File: src/rtl/io_mmio_pkg.sv
// Shared constants for the memory-mapped I/O block: address map, UART_CTL bit positions, reset patterns.
// No logic, no latency.
// No flow control.
package io_mmio_pkg;

    localparam logic [15:0] ADDR_LEDR_LO  = 16'hFF00;
    localparam logic [15:0] ADDR_LEDR_HI  = 16'hFF01;
    localparam logic [15:0] ADDR_LEDG     = 16'hFF02;
    localparam logic [15:0] ADDR_SW_LO    = 16'hFF03;
    localparam logic [15:0] ADDR_SW_HI    = 16'hFF04;
    localparam logic [15:0] ADDR_KEY      = 16'hFF05;
    localparam logic [15:0] ADDR_KEY_EVT  = 16'hFF06;
    localparam logic [15:0] ADDR_UART_TXD = 16'hFF07;
    localparam logic [15:0] ADDR_UART_RXD = 16'hFF08;
    localparam logic [15:0] ADDR_UART_CTL = 16'hFF09;
    localparam logic [15:0] ADDR_IRQ_EN   = 16'hFF0A;
    localparam logic [15:0] ADDR_SEG_BASE = 16'hFF10;

    localparam int CTL_RX_NONEMPTY = 0;
    localparam int CTL_TX_NONFULL  = 1;
    localparam int CTL_TX_BUSY     = 2;
    localparam int CTL_RX_OVF      = 3;
    localparam int CTL_TX_OVF      = 4;
    localparam int CTL_TX_EMPTY    = 5;

    // All segments off (segments are active-low)
    localparam logic [6:0] SEG_BLANK = 7'h7F;

    typedef enum logic {
        TX_IDLE = 1'b0,
        TX_WAIT = 1'b1
    } tx_state_t;

    // Bus address of seven-segment digit i
    function automatic logic [15:0] seg_addr(input int i);
        return ADDR_SEG_BASE + 16'(i);
    endfunction

endpackage

File: src/rtl/io_mmio_if.sv
// CPU data-bus port of the I/O block: address, strobes, write data, registered read data.
// Read data appears one cycle after the read strobe.
// No backpressure; every strobe is accepted.
interface io_mmio_if;
    logic [15:0] addr;
    logic        we;
    logic        re;
    logic [7:0]  di;
    logic [7:0]  dout;

    modport master (output addr, we, re, di, input dout);
    modport slave  (input addr, we, re, di, output dout);
endinterface

File: src/rtl/io_mmio_fifo.sv
// Synchronous FIFO, depth 2**AW, head visible combinationally while non-empty.
// Push/pop take effect at the next edge.
// Push into a full FIFO is dropped unless a pop happens in the same cycle.
module io_mmio_fifo #(
    parameter int W  = 8,
    parameter int AW = 3
) (
    input  logic         clk,
    input  logic         rst_n,
    input  logic         push_i,
    input  logic [W-1:0] dat_i,
    input  logic         pop_i,
    output logic [W-1:0] head_o,
    output logic         full_o,
    output logic         empty_o
);
    localparam int          DEPTH   = 1 << AW;
    localparam logic [AW:0] PTR_ONE = (AW+1)'(1);

    logic [W-1:0] mem_q [DEPTH];
    logic [AW:0]  wptr_q, wptr_d;
    logic [AW:0]  rptr_q, rptr_d;
    logic         wr_en;
    logic         rd_en;

    // Extra pointer MSB distinguishes full from empty when the low bits match
    assign empty_o = (wptr_q == rptr_q);
    assign full_o  = (wptr_q[AW] != rptr_q[AW]) && (wptr_q[AW-1:0] == rptr_q[AW-1:0]);
    assign rd_en   = pop_i && !empty_o;
    assign wr_en   = push_i && (!full_o || rd_en);
    assign head_o  = mem_q[rptr_q[AW-1:0]];

    // Pointer advance
    always_comb begin
        wptr_d = wr_en ? wptr_q + PTR_ONE : wptr_q;
        rptr_d = rd_en ? rptr_q + PTR_ONE : rptr_q;
    end

    // Pointer registers; reset empties the FIFO
    always_ff @(posedge clk or negedge rst_n) begin
        if (!rst_n) begin
            wptr_q <= '0;
            rptr_q <= '0;
        end else begin
            wptr_q <= wptr_d;
            rptr_q <= rptr_d;
        end
    end

    // Storage; contents are don't-care until written
    always_ff @(posedge clk) begin
        if (wr_en) mem_q[wptr_q[AW-1:0]] <= dat_i;
    end

endmodule

File: src/rtl/io_mmio.sv
// MMIO peripheral: LEDs, seven-segment digits, synchronised switches/keys with sticky press events, buffered UART.
// Writes land at the next edge; read data is registered, valid one cycle after the read strobe.
// TX/RX FIFOs drop on full and flag overflow; optional level interrupt under IO_MMIO_IRQ_EN.
module io_mmio
    import io_mmio_pkg::*;
#(
    parameter int NUM_SEG  = 4,
    parameter int NUM_LEDR = 10,
    parameter int NUM_LEDG = 8,
    parameter int NUM_SW   = 10,
    parameter int NUM_KEY  = 4,
    parameter int FIFO_AW  = 3
) (
    input  logic                  clk,
    input  logic                  rst_n,
    io_mmio_if.slave              bus,
    input  logic [NUM_SW-1:0]     switches_i,
    input  logic [NUM_KEY-1:0]    keys_i,
    output logic [NUM_LEDR-1:0]   ledr_o,
    output logic [NUM_LEDG-1:0]   ledg_o,
    output logic [7*NUM_SEG-1:0]  seg_o,
    input  logic [7:0]            uart_rx_data_i,
    input  logic                  uart_rx_done_i,
    output logic [7:0]            uart_tx_data_o,
    output logic                  uart_tx_start_o,
    input  logic                  uart_tx_done_i,
    input  logic [7:0]            boot_tx_data_i,
    input  logic                  boot_transmit_i,
    input  logic                  booting_i,
    output logic                  irq_o
);

    // ---------------- bus decode ----------------
    logic rd_req;
    logic wr_ledr_lo, wr_ledr_hi, wr_ledg, wr_key_evt, wr_txd, wr_ctl;
    logic rd_rxd;

    // A simultaneous write wins: the strobe pair is treated as a write only
    assign rd_req     = bus.re && !bus.we;
    assign wr_ledr_lo = bus.we && (bus.addr == ADDR_LEDR_LO);
    assign wr_ledr_hi = bus.we && (bus.addr == ADDR_LEDR_HI);
    assign wr_ledg    = bus.we && (bus.addr == ADDR_LEDG);
    assign wr_key_evt = bus.we && (bus.addr == ADDR_KEY_EVT);
    assign wr_txd     = bus.we && (bus.addr == ADDR_UART_TXD);
    assign wr_ctl     = bus.we && (bus.addr == ADDR_UART_CTL);
    assign rd_rxd     = rd_req && (bus.addr == ADDR_UART_RXD);

    // ---------------- input synchronisers ----------------
    logic [NUM_SW-1:0]  sw_s1_q, sw_s2_q;
    logic [NUM_KEY-1:0] key_s1_q, key_s2_q, key_s3_q;
    logic [NUM_KEY-1:0] key_press;

    // Two-flop synchronisers; key flops reset to the released (high) pin level so reset never fakes a press
    always_ff @(posedge clk or negedge rst_n) begin
        if (!rst_n) begin
            sw_s1_q  <= '0;
            sw_s2_q  <= '0;
            key_s1_q <= '1;
            key_s2_q <= '1;
            key_s3_q <= '1;
        end else begin
            sw_s1_q  <= switches_i;
            sw_s2_q  <= sw_s1_q;
            key_s1_q <= keys_i;
            key_s2_q <= key_s1_q;
            key_s3_q <= key_s2_q;
        end
    end

    // Press = synchronised pin fell from 1 to 0
    assign key_press = key_s3_q & ~key_s2_q;

    // ---------------- UART FIFOs ----------------
    logic       tx_push, tx_pop, tx_full, tx_empty;
    logic [7:0] tx_head;
    logic       rx_pop, rx_full, rx_empty;
    logic [7:0] rx_head;

    // TX bytes arriving on a full FIFO are dropped even if the FSM pops this cycle
    assign tx_push = wr_txd && !tx_full;
    assign rx_pop  = rd_rxd && !rx_empty;

    io_mmio_fifo #(.W(8), .AW(FIFO_AW)) u_tx_fifo (
        .clk     (clk),
        .rst_n   (rst_n),
        .push_i  (tx_push),
        .dat_i   (bus.di),
        .pop_i   (tx_pop),
        .head_o  (tx_head),
        .full_o  (tx_full),
        .empty_o (tx_empty)
    );

    io_mmio_fifo #(.W(8), .AW(FIFO_AW)) u_rx_fifo (
        .clk     (clk),
        .rst_n   (rst_n),
        .push_i  (uart_rx_done_i),
        .dat_i   (uart_rx_data_i),
        .pop_i   (rx_pop),
        .head_o  (rx_head),
        .full_o  (rx_full),
        .empty_o (rx_empty)
    );

    // ---------------- TX FSM ----------------
    tx_state_t  tx_state_q, tx_state_d;
    logic       tx_start_q, tx_start_d;
    logic [7:0] tx_hold_q, tx_hold_d;
    logic       tx_busy;

    // Next state: launch one byte at a time, never while the boot loader owns the line
    always_comb begin
        tx_state_d = tx_state_q;
        tx_start_d = 1'b0;
        tx_hold_d  = tx_hold_q;
        tx_pop     = 1'b0;
        case (tx_state_q)
            TX_IDLE: begin
                if (!tx_empty && !booting_i) begin
                    tx_pop     = 1'b1;
                    tx_start_d = 1'b1;
                    tx_hold_d  = tx_head;
                    tx_state_d = TX_WAIT;
                end
            end
            TX_WAIT: begin
                if (uart_tx_done_i) tx_state_d = TX_IDLE;
            end
            default: tx_state_d = TX_IDLE;
        endcase
    end

    // FSM state, start pulse and holding register
    always_ff @(posedge clk or negedge rst_n) begin
        if (!rst_n) begin
            tx_state_q <= TX_IDLE;
            tx_start_q <= 1'b0;
            tx_hold_q  <= '0;
        end else begin
            tx_state_q <= tx_state_d;
            tx_start_q <= tx_start_d;
            tx_hold_q  <= tx_hold_d;
        end
    end

    assign tx_busy         = (tx_state_q != TX_IDLE);
    assign uart_tx_start_o = booting_i ? boot_transmit_i : tx_start_q;
    assign uart_tx_data_o  = booting_i ? boot_tx_data_i  : tx_hold_q;

    // ---------------- register file ----------------
    logic [NUM_LEDR-1:0]     ledr_q, ledr_d;
    logic [NUM_LEDG-1:0]     ledg_q, ledg_d;
    logic [NUM_SEG-1:0][6:0] seg_q, seg_d;
    logic [NUM_KEY-1:0]      key_evt_q, key_evt_d;
    logic                    rx_ovf_q, rx_ovf_d;
    logic                    tx_ovf_q, tx_ovf_d;
    logic [7:0]              dout_q, dout_d;

    // Write side: LED/SEG updates, sticky event and overflow flags (a set beats a same-cycle clear)
    always_comb begin
        ledr_d = ledr_q;
        for (int i = 0; i < NUM_LEDR; i++) begin
            if ((i < 8) ? wr_ledr_lo : wr_ledr_hi) ledr_d[i] = bus.di[i % 8];
        end
        ledg_d = ledg_q;
        for (int i = 0; i < NUM_LEDG; i++) begin
            if (wr_ledg) ledg_d[i] = bus.di[i];
        end
        seg_d = seg_q;
        for (int i = 0; i < NUM_SEG; i++) begin
            if (bus.we && (bus.addr == seg_addr(i))) seg_d[i] = bus.di[6:0];
        end
        key_evt_d = key_evt_q;
        if (wr_key_evt) key_evt_d = key_evt_q & ~bus.di[NUM_KEY-1:0];
        key_evt_d = key_evt_d | key_press;
        rx_ovf_d = (rx_ovf_q && !(wr_ctl && bus.di[CTL_RX_OVF]))
                   || (uart_rx_done_i && rx_full && !rx_pop);
        tx_ovf_d = (tx_ovf_q && !(wr_ctl && bus.di[CTL_TX_OVF]))
                   || (wr_txd && tx_full);
    end

    // ---------------- optional interrupt ----------------
`ifdef IO_MMIO_IRQ_EN
    logic       wr_irq_en;
    logic [3:0] irq_en_q, irq_src;
    logic       irq_q;

    assign wr_irq_en = bus.we && (bus.addr == ADDR_IRQ_EN);
    assign irq_src   = {rx_ovf_q || tx_ovf_q, |key_evt_q, tx_empty, !rx_empty};

    // Enable register and registered level interrupt
    always_ff @(posedge clk or negedge rst_n) begin
        if (!rst_n) begin
            irq_en_q <= '0;
            irq_q    <= 1'b0;
        end else begin
            if (wr_irq_en) irq_en_q <= bus.di[3:0];
            irq_q <= |(irq_en_q & irq_src);
        end
    end

    assign irq_o = irq_q;
`else
    assign irq_o = 1'b0;
`endif

    // ---------------- read side ----------------
    logic [15:0] ledr_ext, sw_ext;
    logic [7:0]  ledg_ext, key_ext, evt_ext, ctl_rd;

    // Zero-extend every field so unused high bits read back as 0
    always_comb begin
        ledr_ext = '0;
        ledr_ext[NUM_LEDR-1:0] = ledr_q;
        sw_ext = '0;
        sw_ext[NUM_SW-1:0] = sw_s2_q;
        ledg_ext = '0;
        ledg_ext[NUM_LEDG-1:0] = ledg_q;
        key_ext = '0;
        key_ext[NUM_KEY-1:0] = ~key_s2_q;
        evt_ext = '0;
        evt_ext[NUM_KEY-1:0] = key_evt_q;
        ctl_rd = '0;
        ctl_rd[CTL_RX_NONEMPTY] = !rx_empty;
        ctl_rd[CTL_TX_NONFULL]  = !tx_full;
        ctl_rd[CTL_TX_BUSY]     = tx_busy;
        ctl_rd[CTL_RX_OVF]      = rx_ovf_q;
        ctl_rd[CTL_TX_OVF]      = tx_ovf_q;
        ctl_rd[CTL_TX_EMPTY]    = tx_empty;
    end

    // Read mux; unmapped addresses return 0, the output holds when there is no read
    always_comb begin
        dout_d = dout_q;
        if (rd_req) begin
            dout_d = '0;
            case (bus.addr)
                ADDR_LEDR_LO:  dout_d = ledr_ext[7:0];
                ADDR_LEDR_HI:  dout_d = ledr_ext[15:8];
                ADDR_LEDG:     dout_d = ledg_ext;
                ADDR_SW_LO:    dout_d = sw_ext[7:0];
                ADDR_SW_HI:    dout_d = sw_ext[15:8];
                ADDR_KEY:      dout_d = key_ext;
                ADDR_KEY_EVT:  dout_d = evt_ext;
                ADDR_UART_RXD: dout_d = rx_empty ? 8'h00 : rx_head;
                ADDR_UART_CTL: dout_d = ctl_rd;
`ifdef IO_MMIO_IRQ_EN
                ADDR_IRQ_EN:   dout_d = {4'b0000, irq_en_q};
`endif
                default:       dout_d = '0;
            endcase
            for (int i = 0; i < NUM_SEG; i++) begin
                if (bus.addr == seg_addr(i)) dout_d = {1'b0, seg_q[i]};
            end
        end
    end

    // Register state
    always_ff @(posedge clk or negedge rst_n) begin
        if (!rst_n) begin
            ledr_q    <= '0;
            ledg_q    <= '0;
            seg_q     <= {NUM_SEG{SEG_BLANK}};
            key_evt_q <= '0;
            rx_ovf_q  <= 1'b0;
            tx_ovf_q  <= 1'b0;
            dout_q    <= '0;
        end else begin
            ledr_q    <= ledr_d;
            ledg_q    <= ledg_d;
            seg_q     <= seg_d;
            key_evt_q <= key_evt_d;
            rx_ovf_q  <= rx_ovf_d;
            tx_ovf_q  <= tx_ovf_d;
            dout_q    <= dout_d;
        end
    end

    assign bus.dout = dout_q;
    assign ledr_o   = ledr_q;
    assign ledg_o   = ledg_q;
    assign seg_o    = seg_q;

endmodule

File: src/flat_wrapper.sv
// flat-port wrapper written by rule: the top's interface ports become plain ports
module io_mmio_flat import io_mmio_pkg::*;
#(
    parameter int NUM_SEG  = 4,
    parameter int NUM_LEDR = 10,
    parameter int NUM_LEDG = 8,
    parameter int NUM_SW   = 10,
    parameter int NUM_KEY  = 4,
    parameter int FIFO_AW  = 3
)
  (clk, rst_n, switches_i, keys_i, ledr_o, ledg_o, seg_o, uart_rx_data_i, uart_rx_done_i, uart_tx_data_o, uart_tx_start_o, uart_tx_done_i, boot_tx_data_i, boot_transmit_i, booting_i, irq_o, bus_addr, bus_we, bus_re, bus_di, bus_dout);
  io_mmio_if bus_i ();
  input  logic clk;
  input  logic rst_n;
  input  logic [NUM_SW-1:0] switches_i;
  input  logic [NUM_KEY-1:0] keys_i;
  output logic [NUM_LEDR-1:0] ledr_o;
  output logic [NUM_LEDG-1:0] ledg_o;
  output logic [7*NUM_SEG-1:0] seg_o;
  input  logic [7:0] uart_rx_data_i;
  input  logic uart_rx_done_i;
  output logic [7:0] uart_tx_data_o;
  output logic uart_tx_start_o;
  input  logic uart_tx_done_i;
  input  logic [7:0] boot_tx_data_i;
  input  logic boot_transmit_i;
  input  logic booting_i;
  output logic irq_o;
  input wire logic [$bits(bus_i.addr)-1:0] bus_addr;
  input wire logic [$bits(bus_i.we)-1:0] bus_we;
  input wire logic [$bits(bus_i.re)-1:0] bus_re;
  input wire logic [$bits(bus_i.di)-1:0] bus_di;
  output wire logic [$bits(bus_i.dout)-1:0] bus_dout;
  assign bus_i.addr = bus_addr;
  assign bus_i.we = bus_we;
  assign bus_i.re = bus_re;
  assign bus_i.di = bus_di;
  assign bus_dout = bus_i.dout;
  io_mmio #(.NUM_SEG(NUM_SEG), .NUM_LEDR(NUM_LEDR), .NUM_LEDG(NUM_LEDG), .NUM_SW(NUM_SW), .NUM_KEY(NUM_KEY), .FIFO_AW(FIFO_AW)) u_core (.clk(clk), .rst_n(rst_n), .bus(bus_i), .switches_i(switches_i), .keys_i(keys_i), .ledr_o(ledr_o), .ledg_o(ledg_o), .seg_o(seg_o), .uart_rx_data_i(uart_rx_data_i), .uart_rx_done_i(uart_rx_done_i), .uart_tx_data_o(uart_tx_data_o), .uart_tx_start_o(uart_tx_start_o), .uart_tx_done_i(uart_tx_done_i), .boot_tx_data_i(boot_tx_data_i), .boot_transmit_i(boot_transmit_i), .booting_i(booting_i), .irq_o(irq_o));
endmodule
File: config.mk
export PLATFORM = asap7
export DESIGN_NAME = io_mmio_flat
export DESIGN_NICKNAME = d
export VERILOG_FILES = /design/src/rtl/io_mmio_pkg.sv /design/src/rtl/io_mmio_if.sv /design/src/rtl/io_mmio_fifo.sv /design/src/rtl/io_mmio.sv /design/src/flat_wrapper.sv
export SDC_FILE = /design/constraint.sdc
export NUM_CORES = 1
export LEC_CHECK = 0
export BUFFER_PORTS_ARGS = -buffer_cell BUFx2_ASAP7_75t_R
export CORE_MARGIN = 2.5
export CORE_UTILIZATION = 54
export CORNER = WC
export DETAILED_ROUTE_END_ITERATION = 16
export PLACE_DENSITY = 0.86
export SYNTH_ARGS = -nofsm -noshare
export SYNTH_HDL_FRONTEND = slang
export SYNTH_SLANG_ARGS = --single-unit
File: constraint.sdc
# times in ps, capacitances in fF
create_clock -name clk -period 450 [get_ports clk]
set_clock_uncertainty 10 [all_clocks]
set_input_delay 22.5 -clock clk [delete_from_list [all_inputs] [get_ports clk]]
set_output_delay 22.5 -clock clk [all_outputs]
set_load 3 [all_outputs]
==> results.sh, run 1 <==
export IMPL_hp_class="input pin to async pin"
export IMPL_outcome="finished, violations left"
export IMPL_drtIter0Drc=336
export IMPL_irDropWorstVdd_uv=3003
export IMPL_wire_per_inst_um=2.412
export IMPL_pin_count=126
export IMPL_crit_arrival_ps=594
export IMPL_finalHoldViolations=0
export IMPL_critical_path_class="flop to flop"
export IMPL_synth_warnings=1
export IMPL_core_area_um2=322.4
export IMPL_rows=66
export IMPL_setup_viol=141
export IMPL_dr_max_layer_used="M5"
export IMPL_syn_to_final_growth_pct=23.72
export IMPL_p_seq_share_pct=41.2
export IMPL_die_w_um=23.16
export IMPL_clkSinkCount=246
export IMPL_firstDrtPassIters=4
export IMPL_finalCritPeriodShare_pct=106.5
export IMPL_setup_tns_final_ps=-2396
export IMPL_p_comb_share_pct=33.1
export IMPL_routed_wl_mm=4.674
export IMPL_reg2reg_depth=7
export IMPL_required_ps=565
export IMPL_postSynthAreaPerCell_um2=0.1359
export IMPL_wl_m4_um=753
export IMPL_dp_hpwl_mm=2.973
export IMPL_layout_cells_non_filler=1938
export IMPL_swShare_pct=30.15
export IMPL_cts_root_buffer="BUFx4"
export IMPL_setup_ws_ps=-29.03
export IMPL_io_buffers=124
export IMPL_wl_m2_mm=1.379
export IMPL_crit_path_end_kind="flop"
export IMPL_netlist_instances=1311
export IMPL_grt_max_degree=68
export IMPL_grt_overflow=0
export IMPL_p_int_w=0.001142
export IMPL_failed_checks="setup timing"
export IMPL_critPathLaunchType="flop"
export IMPL_relSlewSlack_pct=39.78
export IMPL_drive_gt1_share_pct=39.87
export IMPL_ys_seq_area_share_pct=46.07
export IMPL_die_y_um=23.16
export IMPL_routed_wl_m3_mm=2.355
export IMPL_dr_total_vias=14190
export IMPL_n_fill_cell=1250
export IMPL_powerDensity_nw_per_um2=7438
export IMPL_path_max_fanout=6
export IMPL_finalCriticalPeriod_ps=479.0
export IMPL_numCtsBuffers=29
export IMPL_final_util_pct=68.36
export IMPL_synth_distinct_cells=48
export IMPL_htree_levels=1
export IMPL_cts_tree="done"
export IMPL_synth_area_um2=178.1
export IMPL_dp_cells=1688
export IMPL_track_usage_pct=9.999
export IMPL_tightest_slew_ps=192.7
export IMPL_path_clk_slew_ps=24
export IMPL_report_final_slew_viol_count=0
export IMPL_die_area_um2=536.5
export IMPL_drv_cap=0
export IMPL_fmax_mhz=2088
export IMPL_p_leak_nw=2605
export IMPL_rsz0062_at_grt="yes"
export IMPL_start_util_pct=55.26
export IMPL_clockBufferDepth=3
export IMPL_drc=0
export IMPL_ys_ff_latch=246
export IMPL_p_switching_w=0.0004943
export IMPL_viasPerCell=7.322
export IMPL_grt_pass1_vias=12920
export IMPL_insertion_delay_ps=149
export IMPL_insertedDiodeCount=0
export IMPL_grt_pass1_wl_mm=6.951
export IMPL_whs_ps=5.208
export IMPL_finalWeightedCongestion=0.5870
export IMPL_antenna_left=0
export IMPL_fin_nets=1846
export IMPL_clkPwrFrac_pct=25.7
==> critical path, cell delays in order, from the launching register on <==
cell,delay [ps]
DFFASRHQNx1,101
XOR2x2,64
OR4x1,33
AND4x2,73
OA21x2,66
BUFx6f,40
AND3x1,38
AO21x1,28
==> registers in the layout, indices dropped and copies added, names as in the netlist <==
register	count
u_core.u_rx_fifo.mem_q	64
u_core.u_tx_fifo.mem_q	64
u_core.seg_o	28
u_core.ledr_o	10
u_core.sw_s1_q	10
u_core.sw_s2_q	10
u_core.bus.dout	8
u_core.ledg_o	8
u_core.tx_hold_q	8
u_core.key_evt_q	4
u_core.key_s1_q	4
u_core.key_s2_q	4
u_core.key_s3_q	4
u_core.u_rx_fifo.rptr_q	4
u_core.u_rx_fifo.wptr_q	4
u_core.u_tx_fifo.rptr_q	4
u_core.u_tx_fifo.wptr_q	4
u_core.rx_ovf_q	1
u_core.tx_busy	1
u_core.tx_ovf_q	1
u_core.tx_start_q	1
==> what timing repair did <==
action | CTS | global route
gates cloned | 4 | 5
pin swaps | 15 | 14
setup endpoints to repair | 149 | 154
setup buffers | 6 | 5
hold endpoints to repair | 327 | 2
hold buffers | 175 | 2
==> cells by family after synthesis <==
logic type,Yosys count,synth area share (%)
simple gates,394,20.52
xor+xnor,26,2.366
buf+inv,287,10.17
other cells,2,0.04911
flops,246,46.07
compound gates,356,20.82
==> metrics by stage <==
stage               instance area (um^2)  worst slack [ps]  total power [W]
floorplan                          184.6            -54.13         0.001111
global placement                   196.7            -38.56         0.001163
detailed placement                 196.7            -45.17         0.001172
CTS                                218.8            -15.43         0.001606
global route                       220.4            -38.09         0.001679
finish                             220.4            -29.03         0.001639
==> layout make-up <==
type,count,area [um^2],area share [%]
Tap cell,132,3.849,1.747
Clock inverter,4,0.2041,0.09262
Inverter,187,8.267,3.751
Sequential cell,246,82.06,37.23
Clock buffer,49,7.392,3.354
Tie cell,119,5.205,2.362
Multi-Input combinational cell,776,78.91,35.81
Timing Repair Buffer,424,34.44,15.63
Timing Repair inverter,1,0.05832,0.02646
==> Yosys cell counts (all sizes together) <==
| master | count | area [um^2] |
|---|---|---|
| NAND2 | 119 | 10.47 |
| OR2 | 2 | 0.1750 |
| TIEHI | 1 | 0.04374 |
| AOI22 | 4 | 0.5832 |
| AO222 | 3 | 0.5249 |
| OA22 | 5 | 0.7290 |
| NAND3 | 3 | 0.4811 |
| OR3 | 34 | 2.974 |
| OAI21 | 16 | 1.866 |
| OA21 | 66 | 6.736 |
| OR4 | 15 | 1.531 |
| DFFASRHQN | 118 | 44.73 |
| AND2 | 34 | 3.033 |
| AND3 | 34 | 2.974 |
| AND5 | 12 | 1.750 |
| DFFHQN | 128 | 37.32 |
| BUF | 100 | 9.900 |
| NOR2 | 112 | 9.856 |
| OA211 | 67 | 7.815 |
| AO21 | 151 | 13.36 |
| AO22 | 6 | 0.7873 |
| AO32 | 20 | 2.333 |
| OR5 | 6 | 0.6998 |
| INV | 187 | 8.223 |
| AOI21 | 14 | 1.633 |
| TIELO | 1 | 0.04374 |
| OA33 | 1 | 0.1458 |
| AND4 | 21 | 2.158 |
| AOI211 | 2 | 0.3499 |
| XOR2 | 9 | 1.458 |
| XNOR2 | 17 | 2.756 |
| AO31 | 1 | 0.2333 |
| NOR3 | 2 | 0.4520 |
==> final timing paths <==
kind | startpoint | to | slack [ps]
setup reg to reg | u_core.u_rx_fifo.wptr_q[0] | u_core.u_rx_fifo.mem_q[3][6] | -29
hold reg to reg | u_core.sw_s1_q[3] | u_core.sw_s2_q[3] | 51
max in group asynchronous | rst_n | u_core.seg_o[4] | 246
min in group clk | bus_re | u_core.bus.dout[4] | 6
setup / recovery | u_core.u_rx_fifo.wptr_q[0] | u_core.u_rx_fifo.mem_q[3][6] | -29
hold / removal | rst_n | u_core.bus.dout[5] | 5
==> power by group through the flow <==
stage / registers [W] / clock network, W / logic, W
6_report: 0.000675 / 0.000421 / 0.000543
5_1_grt: 0.000679 / 0.000438 / 0.000562
4_1_cts: 0.000673 / 0.000416 / 0.000517
3_5_place_dp: 0.000685 / 0 / 0.000486
3_3_place_gp: 0.000685 / 0 / 0.000478
2_1_floorplan: 0.000684 / 0 / 0.000428
==> layout by cell type (no fill, tap or decap), types with 14 or more instances in the layout <==
cell type | Yosys | layout
BUFx2 | 51 | 366
INVx1 | 185 | 185
AO21x1 | 141 | 141
DFFHQNx1 | 128 | 128
DFFASRHQNx1 | 118 | 118
TIEHIx1 | 1 | 118
NAND2x1 | 118 | 117
NOR2x1 | 111 | 99
OA211x2 | 67 | 67
OA21x2 | 66 | 66
BUFx6f | 14 | 35
AND2x2 | 33 | 33
OR3x1 | 34 | 33
BUFx8 | 0 | 33
AND3x1 | 34 | 32
BUFx3 | 28 | 24
AO32x1 | 20 | 20
AND4x1 | 20 | 17
OAI21x1 | 16 | 16
XNOR2x2 | 15 | 15
AOI21x1 | 14 | 14
==> routing by layer <==
metal / vias to the layer above / track usage (%)
M7: - / 0
M5: 0 / 2.604
M1: 5179 / -
M2: 7466 / 21.19
M3: 1357 / 21.11
M4: 189 / 3.605
M6: 0 / 0
No activity file was read; power rests on OpenSTA's default activity.
==> inputs of run 2 (changes only) <==
CORE_UTILIZATION = 30   (was 54)
PLACE_DENSITY = 0.58   (was 0.86)
==> run 2 against run 1 <==
  * The flow still finishes with violations (setup timing)
  * Global-route usage is 3.6 points lower
  * Via count is 5.5% lower
  * Sequential share of layout area is 0.17 points higher
  * Sequential power hardly changed
  * Critical endpoint is now u_core.u_rx_fifo.rptr_q[3]
  * Largest power group unchanged
==> results.sh, run 2 (synthesis gave the netlist of run 1 again) <==
export IMPL_wire_per_inst_um=2.481
export IMPL_path_max_fanout=3
export IMPL_syn_to_final_growth_pct=23.16
export IMPL_powerDensity_nw_per_um2=7387
export IMPL_insertion_delay_ps=127
export IMPL_fmax_mhz=2093
export IMPL_dp_hpwl_mm=3.287
export IMPL_rows=89
export IMPL_grt_max_degree=58
export IMPL_final_common_cell="BUFx2"
export IMPL_cts_tree="done"
export IMPL_clkSinkCount=246
export IMPL_crit_path_end_kind="flop"
export IMPL_clockBufferDepth=3
export IMPL_finalWeightedCongestion=0.5675
export IMPL_irDropWorstVdd_uv=2949
export IMPL_routed_wl_mm=4.771
export IMPL_htree_levels=1
export IMPL_grt_overflow=0
export IMPL_path_clk_slew_ps=24
export IMPL_p_leak_nw=2574
export IMPL_io_buffers=124
export IMPL_drc=0
export IMPL_grt_pass1_wl_mm=7.005
export IMPL_required_ps=532
export IMPL_rsz0062_at_grt="yes"
export IMPL_viasPerCell=6.976
export IMPL_die_y_um=29.37
export IMPL_critPathLaunchType="flop"
export IMPL_max_stage_delay_ps=99
export IMPL_relSlewSlack_pct=48.91
export IMPL_core_area_um2=583.9
export IMPL_dr_total_vias=13420
export IMPL_drive_gt1_share_pct=38.51
export IMPL_start_util_pct=30.50
export IMPL_layout_cells_non_filler=1923
export IMPL_setup_viol=93
export IMPL_outcome="finished, violations left"
export IMPL_crit_chain="XOR2x2, OR4x1, BUFx3, AND4x2, INVx2, OR5x1, XOR2x2"
export IMPL_crit_arrival_ps=560
export IMPL_hp_class="input pin to flop"
export IMPL_antenna_left=0
export IMPL_slowest_stage="DFFASRHQNx1"
export IMPL_pin_count=126
export IMPL_die_area_um2=862.4
export IMPL_numCtsBuffers=16
export IMPL_critPathBufInv=2
export IMPL_tightest_slew_ps=163.5
export IMPL_die_w_um=29.37
export IMPL_layout_common_cells="BUFx2, INVx1, AO21x1, DFFHQNx1"
export IMPL_track_usage_pct=6.433
export IMPL_crit_top_cell="XOR2x2"
export IMPL_critical_path_class="flop to flop"
export IMPL_firstDrtPassIters=4
export IMPL_drtIter0Drc=333
export IMPL_dp_cells=1718
export IMPL_drv_cap=0
export IMPL_total_power_w=0.001621
export IMPL_setup_ws_ps=-27.77
export IMPL_insertedDiodeCount=0
export IMPL_grt_pass1_vias=12090
export IMPL_finalCriticalPeriod_ps=477.8
export IMPL_failed_checks="setup timing"
export IMPL_finalHoldViolations=0
export IMPL_fin_nets=1797
export IMPL_cts_root_buffer="BUFx8"
export IMPL_report_final_slew_viol_count=0
export IMPL_critPathTopFamily="simple AND/OR/NAND/NOR gates"
export IMPL_finalCritPeriodShare_pct=106.2
[run 2: power breakdown]
group	switching, W	total (W)	internal (W)
Sequential	0.0000528	0.000673	0.000620
Clock	0.000184	0.000409	0.000225
Combinational	0.000253	0.000538	0.000284
Total	0.000489	0.00162	0.00113
[run 2: metal layers]
layer / vias up / share of wire (%) / routed length [um] / global-route usage [%]
M1: 5072 / - / - / -
M7: - / 0 / 0 / 0
M6: 0 / 0 / 0 / 0
M2: 7456 / 37 / 1768 / 14.26
M3: 761 / 49 / 2354 / 13.38
M4: 124 / 9.8 / 467 / 1.770
M5: 2 / 3.8 / 180 / 1.749
[run 2: cell type report]
cell class,instances,area (um^2)
clock inverter,2,0.4520
clock buffer,26,6.211
tap,178,5.190
fill,2707,364.6
multi-input combinational,777,80.37
sequential,246,82.06
inverter,187,8.267
timing repair buffer,388,31.62
tie,119,5.205
[run 2: stage by stage]
step	hold slack (ps)	worst slack, ps	util, %	cell area, um^2	setup TNS [ps]
global placement	19.25	-33.34	33.63	196.4	-1255
floorplan	-30.34	-54.13	-	184.6	-5173
detailed placement	19.46	-36.41	33.63	196.4	-1873
finish	6.940	-27.77	37.57	219.4	-1242
global route	6.114	-37.73	37.57	219.4	-2610
CTS	0.4903	-20.75	36.92	215.6	-712.9
[run 2: path summary, 6_finish.rpt]
check                                            from                         end  slack, ps  cells after the start
setup reg to reg           u_core.u_rx_fifo.wptr_q[2]  u_core.u_rx_fifo.rptr_q[3]        -28                      7
setup / recovery           u_core.u_rx_fifo.wptr_q[2]  u_core.u_rx_fifo.rptr_q[3]        -28                      7
hold / removal                            bus_addr[1]          u_core.bus.dout[5]          7                      6
hold reg to reg                     u_core.sw_s1_q[1]           u_core.sw_s2_q[1]         55                      1
min in group asynchronous                       rst_n          u_core.key_s1_q[1]         29                      6
max in group asynchronous                       rst_n             u_core.rx_ovf_q        287                      7
[run 2: timing repair]
item,in CTS,in global routing
setup buffers,11,15
endpoints found under the hold margin,269,2
cloned,4,3
setup endpoints to repair,135,130
hold buffers,143,1
pin swaps,21,26
[run 2: worst register-to-register path: stages, from the launching register on]
cell	delay (ps)
DFFASRHQNx1	99
XOR2x2	60
OR4x1	30
BUFx3	30
AND4x2	64
INVx2	21
OR5x1	79
XOR2x2	54
==> inputs of run 3 (changes only) <==
CELL_PAD_IN_SITES_DETAIL_PLACEMENT = 1   (was not set)
CELL_PAD_IN_SITES_GLOBAL_PLACEMENT = 1   (was not set)
PLACE_DENSITY = 0.66   (was 0.58)
==> run 3 against run 2 <==
  * The run still ends with setup timing unresolved
  * Die area unchanged
  * Core utilization down 0.15 points
  * Critical path depth unchanged
  * Global-route usage up 0.30 points
  * Fmax down 0.55%
  * Count of clock-buffer cells in the layout down 2
  * Flip-flop and latch count unchanged
  * Power down 0.66%
  * Wire length up 4.7%
  * Combinational power up 1%
  * Sequential share of layout area up 0.15 points
  * Critical endpoint is now u_core.u_rx_fifo.mem_q[0][4]
==> results.sh, run 3 (synthesis gave the netlist of run 1 again) <==
export IMPL_clkSinkCount=246
export IMPL_setup_viol=140
export IMPL_drv_cap=0
export IMPL_path_clk_slew_ps=23
export IMPL_wire_per_inst_um=2.608
export IMPL_max_stage_delay_ps=101
export IMPL_finalWeightedCongestion=0.5642
export IMPL_syn_to_final_growth_pct=22.67
export IMPL_slowest_stage="DFFASRHQNx1"
export IMPL_n_fill_cell=3451
export IMPL_crit_path_end_kind="flop"
export IMPL_powerDensity_nw_per_um2=7368
export IMPL_final_common_cell="BUFx2"
export IMPL_htree_levels=1
export IMPL_path_max_fanout=8
export IMPL_dr_total_vias=13540
export IMPL_drc=0
export IMPL_setup_ws_ps=-30.41
export IMPL_reg2reg_depth=7
export IMPL_report_final_slew_viol_count=0
export IMPL_rsz0062_at_grt="yes"
export IMPL_crit_arrival_ps=583
export IMPL_multi_input_area_um2=80.18
export IMPL_core_area_um2=583.9
export IMPL_dp_hpwl_mm=3.419
export IMPL_critical_path_class="flop to flop"
export IMPL_seq_area_um2=82.06
export IMPL_irDropWorstVdd_uv=3007
export IMPL_firstDrtPassIters=5
export IMPL_rows=89
export IMPL_timing_rr_start="u_core.u_rx_fifo.rptr_q[0]"
export IMPL_finalCriticalPeriod_ps=480.4
export IMPL_critPathBufInv=1
export IMPL_dp_slack_ps=-47.64
export IMPL_grt_max_degree=69
export IMPL_start_util_pct=30.50
export IMPL_fin_nets=1789
export IMPL_antenna_left=0
export IMPL_failed_checks="setup timing"
export IMPL_die_area_um2=862.4
export IMPL_drive_gt1_share_pct=38.51
export IMPL_critPathLaunchType="flop"
export IMPL_required_ps=553
export IMPL_clockBufferDepth=3
export IMPL_critPathTopFamily="simple AND/OR/NAND/NOR gates"
export IMPL_die_y_um=29.37
export IMPL_total_power_w=0.001610
export IMPL_pin_count=126
export IMPL_layout_common_cells="BUFx2, INVx1, AO21x1, DFFHQNx1"
export IMPL_die_w_um=29.37
export IMPL_relSlewSlack_pct=38.41
export IMPL_crit_chain="XOR2x2, OR4x1, AND4x2, BUFx6f, OAI21x1, OR4x2, AO32x1"
export IMPL_final_util_pct=37.42
export IMPL_fmax_mhz=2082
export IMPL_placed_cell_area_um2=197.7
export IMPL_io_buffers=124
export IMPL_tightest_slew_ps=197.1
export IMPL_routed_wl_mm=4.995
export IMPL_viasPerCell=7.073
export IMPL_r2r_end="u_core.u_rx_fifo.mem_q[0][4]"
export IMPL_p_leak_nw=2573
export IMPL_numCtsBuffers=16
export IMPL_final_cell_area_um2=218.5
export IMPL_grt_pass1_vias=12430
export IMPL_cts_root_buffer="BUFx8"
export IMPL_drtIter0Drc=387
export IMPL_finalCritPeriodShare_pct=106.8
export IMPL_rrSetupSlack_ps=-30
export IMPL_outcome="finished, violations left"
export IMPL_insertedDiodeCount=0
export IMPL_grt_overflow=0
export IMPL_track_usage_pct=6.733
export IMPL_grt_pass1_wl_mm=7.334
export IMPL_hp_class="input pin to async pin"
export IMPL_cts_tree="done"
export IMPL_finalHoldViolations=0
export IMPL_setup_tns_final_ps=-2078
export IMPL_insertion_delay_ps=122
## run 3: area by class of cell
class / instances / area share [%]
Clock buffer: 24 / 2.642
Clock inverter: 4 / 0.1401
Inverter: 187 / 3.790
Multi-Input combinational cell: 777 / 36.69
Sequential cell: 246 / 37.55
Tap cell: 178 / 2.375
Tie cell: 119 / 2.382
Timing Repair Buffer: 379 / 14.40
Timing Repair inverter: 1 / 0.02669
## run 3: power by group
| part | leakage (nW) | switching, W | internal [W] |
|---|---|---|---|
| combinational | 1720 | 0.000257 | 0.000287 |
| clock | 126 | 0.000182 | 0.000209 |
| sequential | 731 | 0.0000533 | 0.000620 |
## run 3: worst max path at each step
stage | startpoint | depth (start not counted) | to | slack [ps]
after floorplan | u_core.u_rx_fifo.wptr_q[2] | 8 | u_core.u_rx_fifo.mem_q[4][0] | -54
after global placement | u_core.u_tx_fifo.rptr_q[0] | 7 | u_core.tx_hold_q[3] | -43
after detailed placement | u_core.u_tx_fifo.rptr_q[0] | 7 | u_core.tx_hold_q[5] | -48
after CTS | u_core.u_rx_fifo.rptr_q[0] | 7 | u_core.u_rx_fifo.mem_q[4][7] | -27
after global routing | u_core.u_rx_fifo.rptr_q[0] | 7 | u_core.u_rx_fifo.mem_q[4][1] | -40
final | u_core.u_rx_fifo.rptr_q[0] | 7 | u_core.u_rx_fifo.mem_q[0][4] | -30
## run 3: metrics by stage
stage	hold slack, ps	instances
finish	1.795	1915
global route	1.343	1915
CTS	0.2562	1906
detailed placement	19.44	1731
global placement	19.28	1731
floorplan	-30.34	1428
## run 3: what timing repair did
action,CTS,global route
hold buffers,132,1
hold endpoints to repair,269,2
setup buffers,10,8
pin swaps,24,10
gates cloned,6,2
setup endpoints to repair,155,153
## run 3: layer usage
metal	wire length, um	share of wire, %	GRT usage [%]	vias to the layer above
M1	-	-	-	5056
M2	1895	38	14.90	7683
M3	2516	50	14.53	691
M4	408	8.2	1.481	114
M5	174	3.5	1.524	0
M6	0	0	0	0
M7	0	0	0	-
## run 3: worst min-delay path, stage by stage
cell and delay (ps):
BUFx2 19, BUFx2 23, BUFx2 24, BUFx6f 21
BUFx8 67
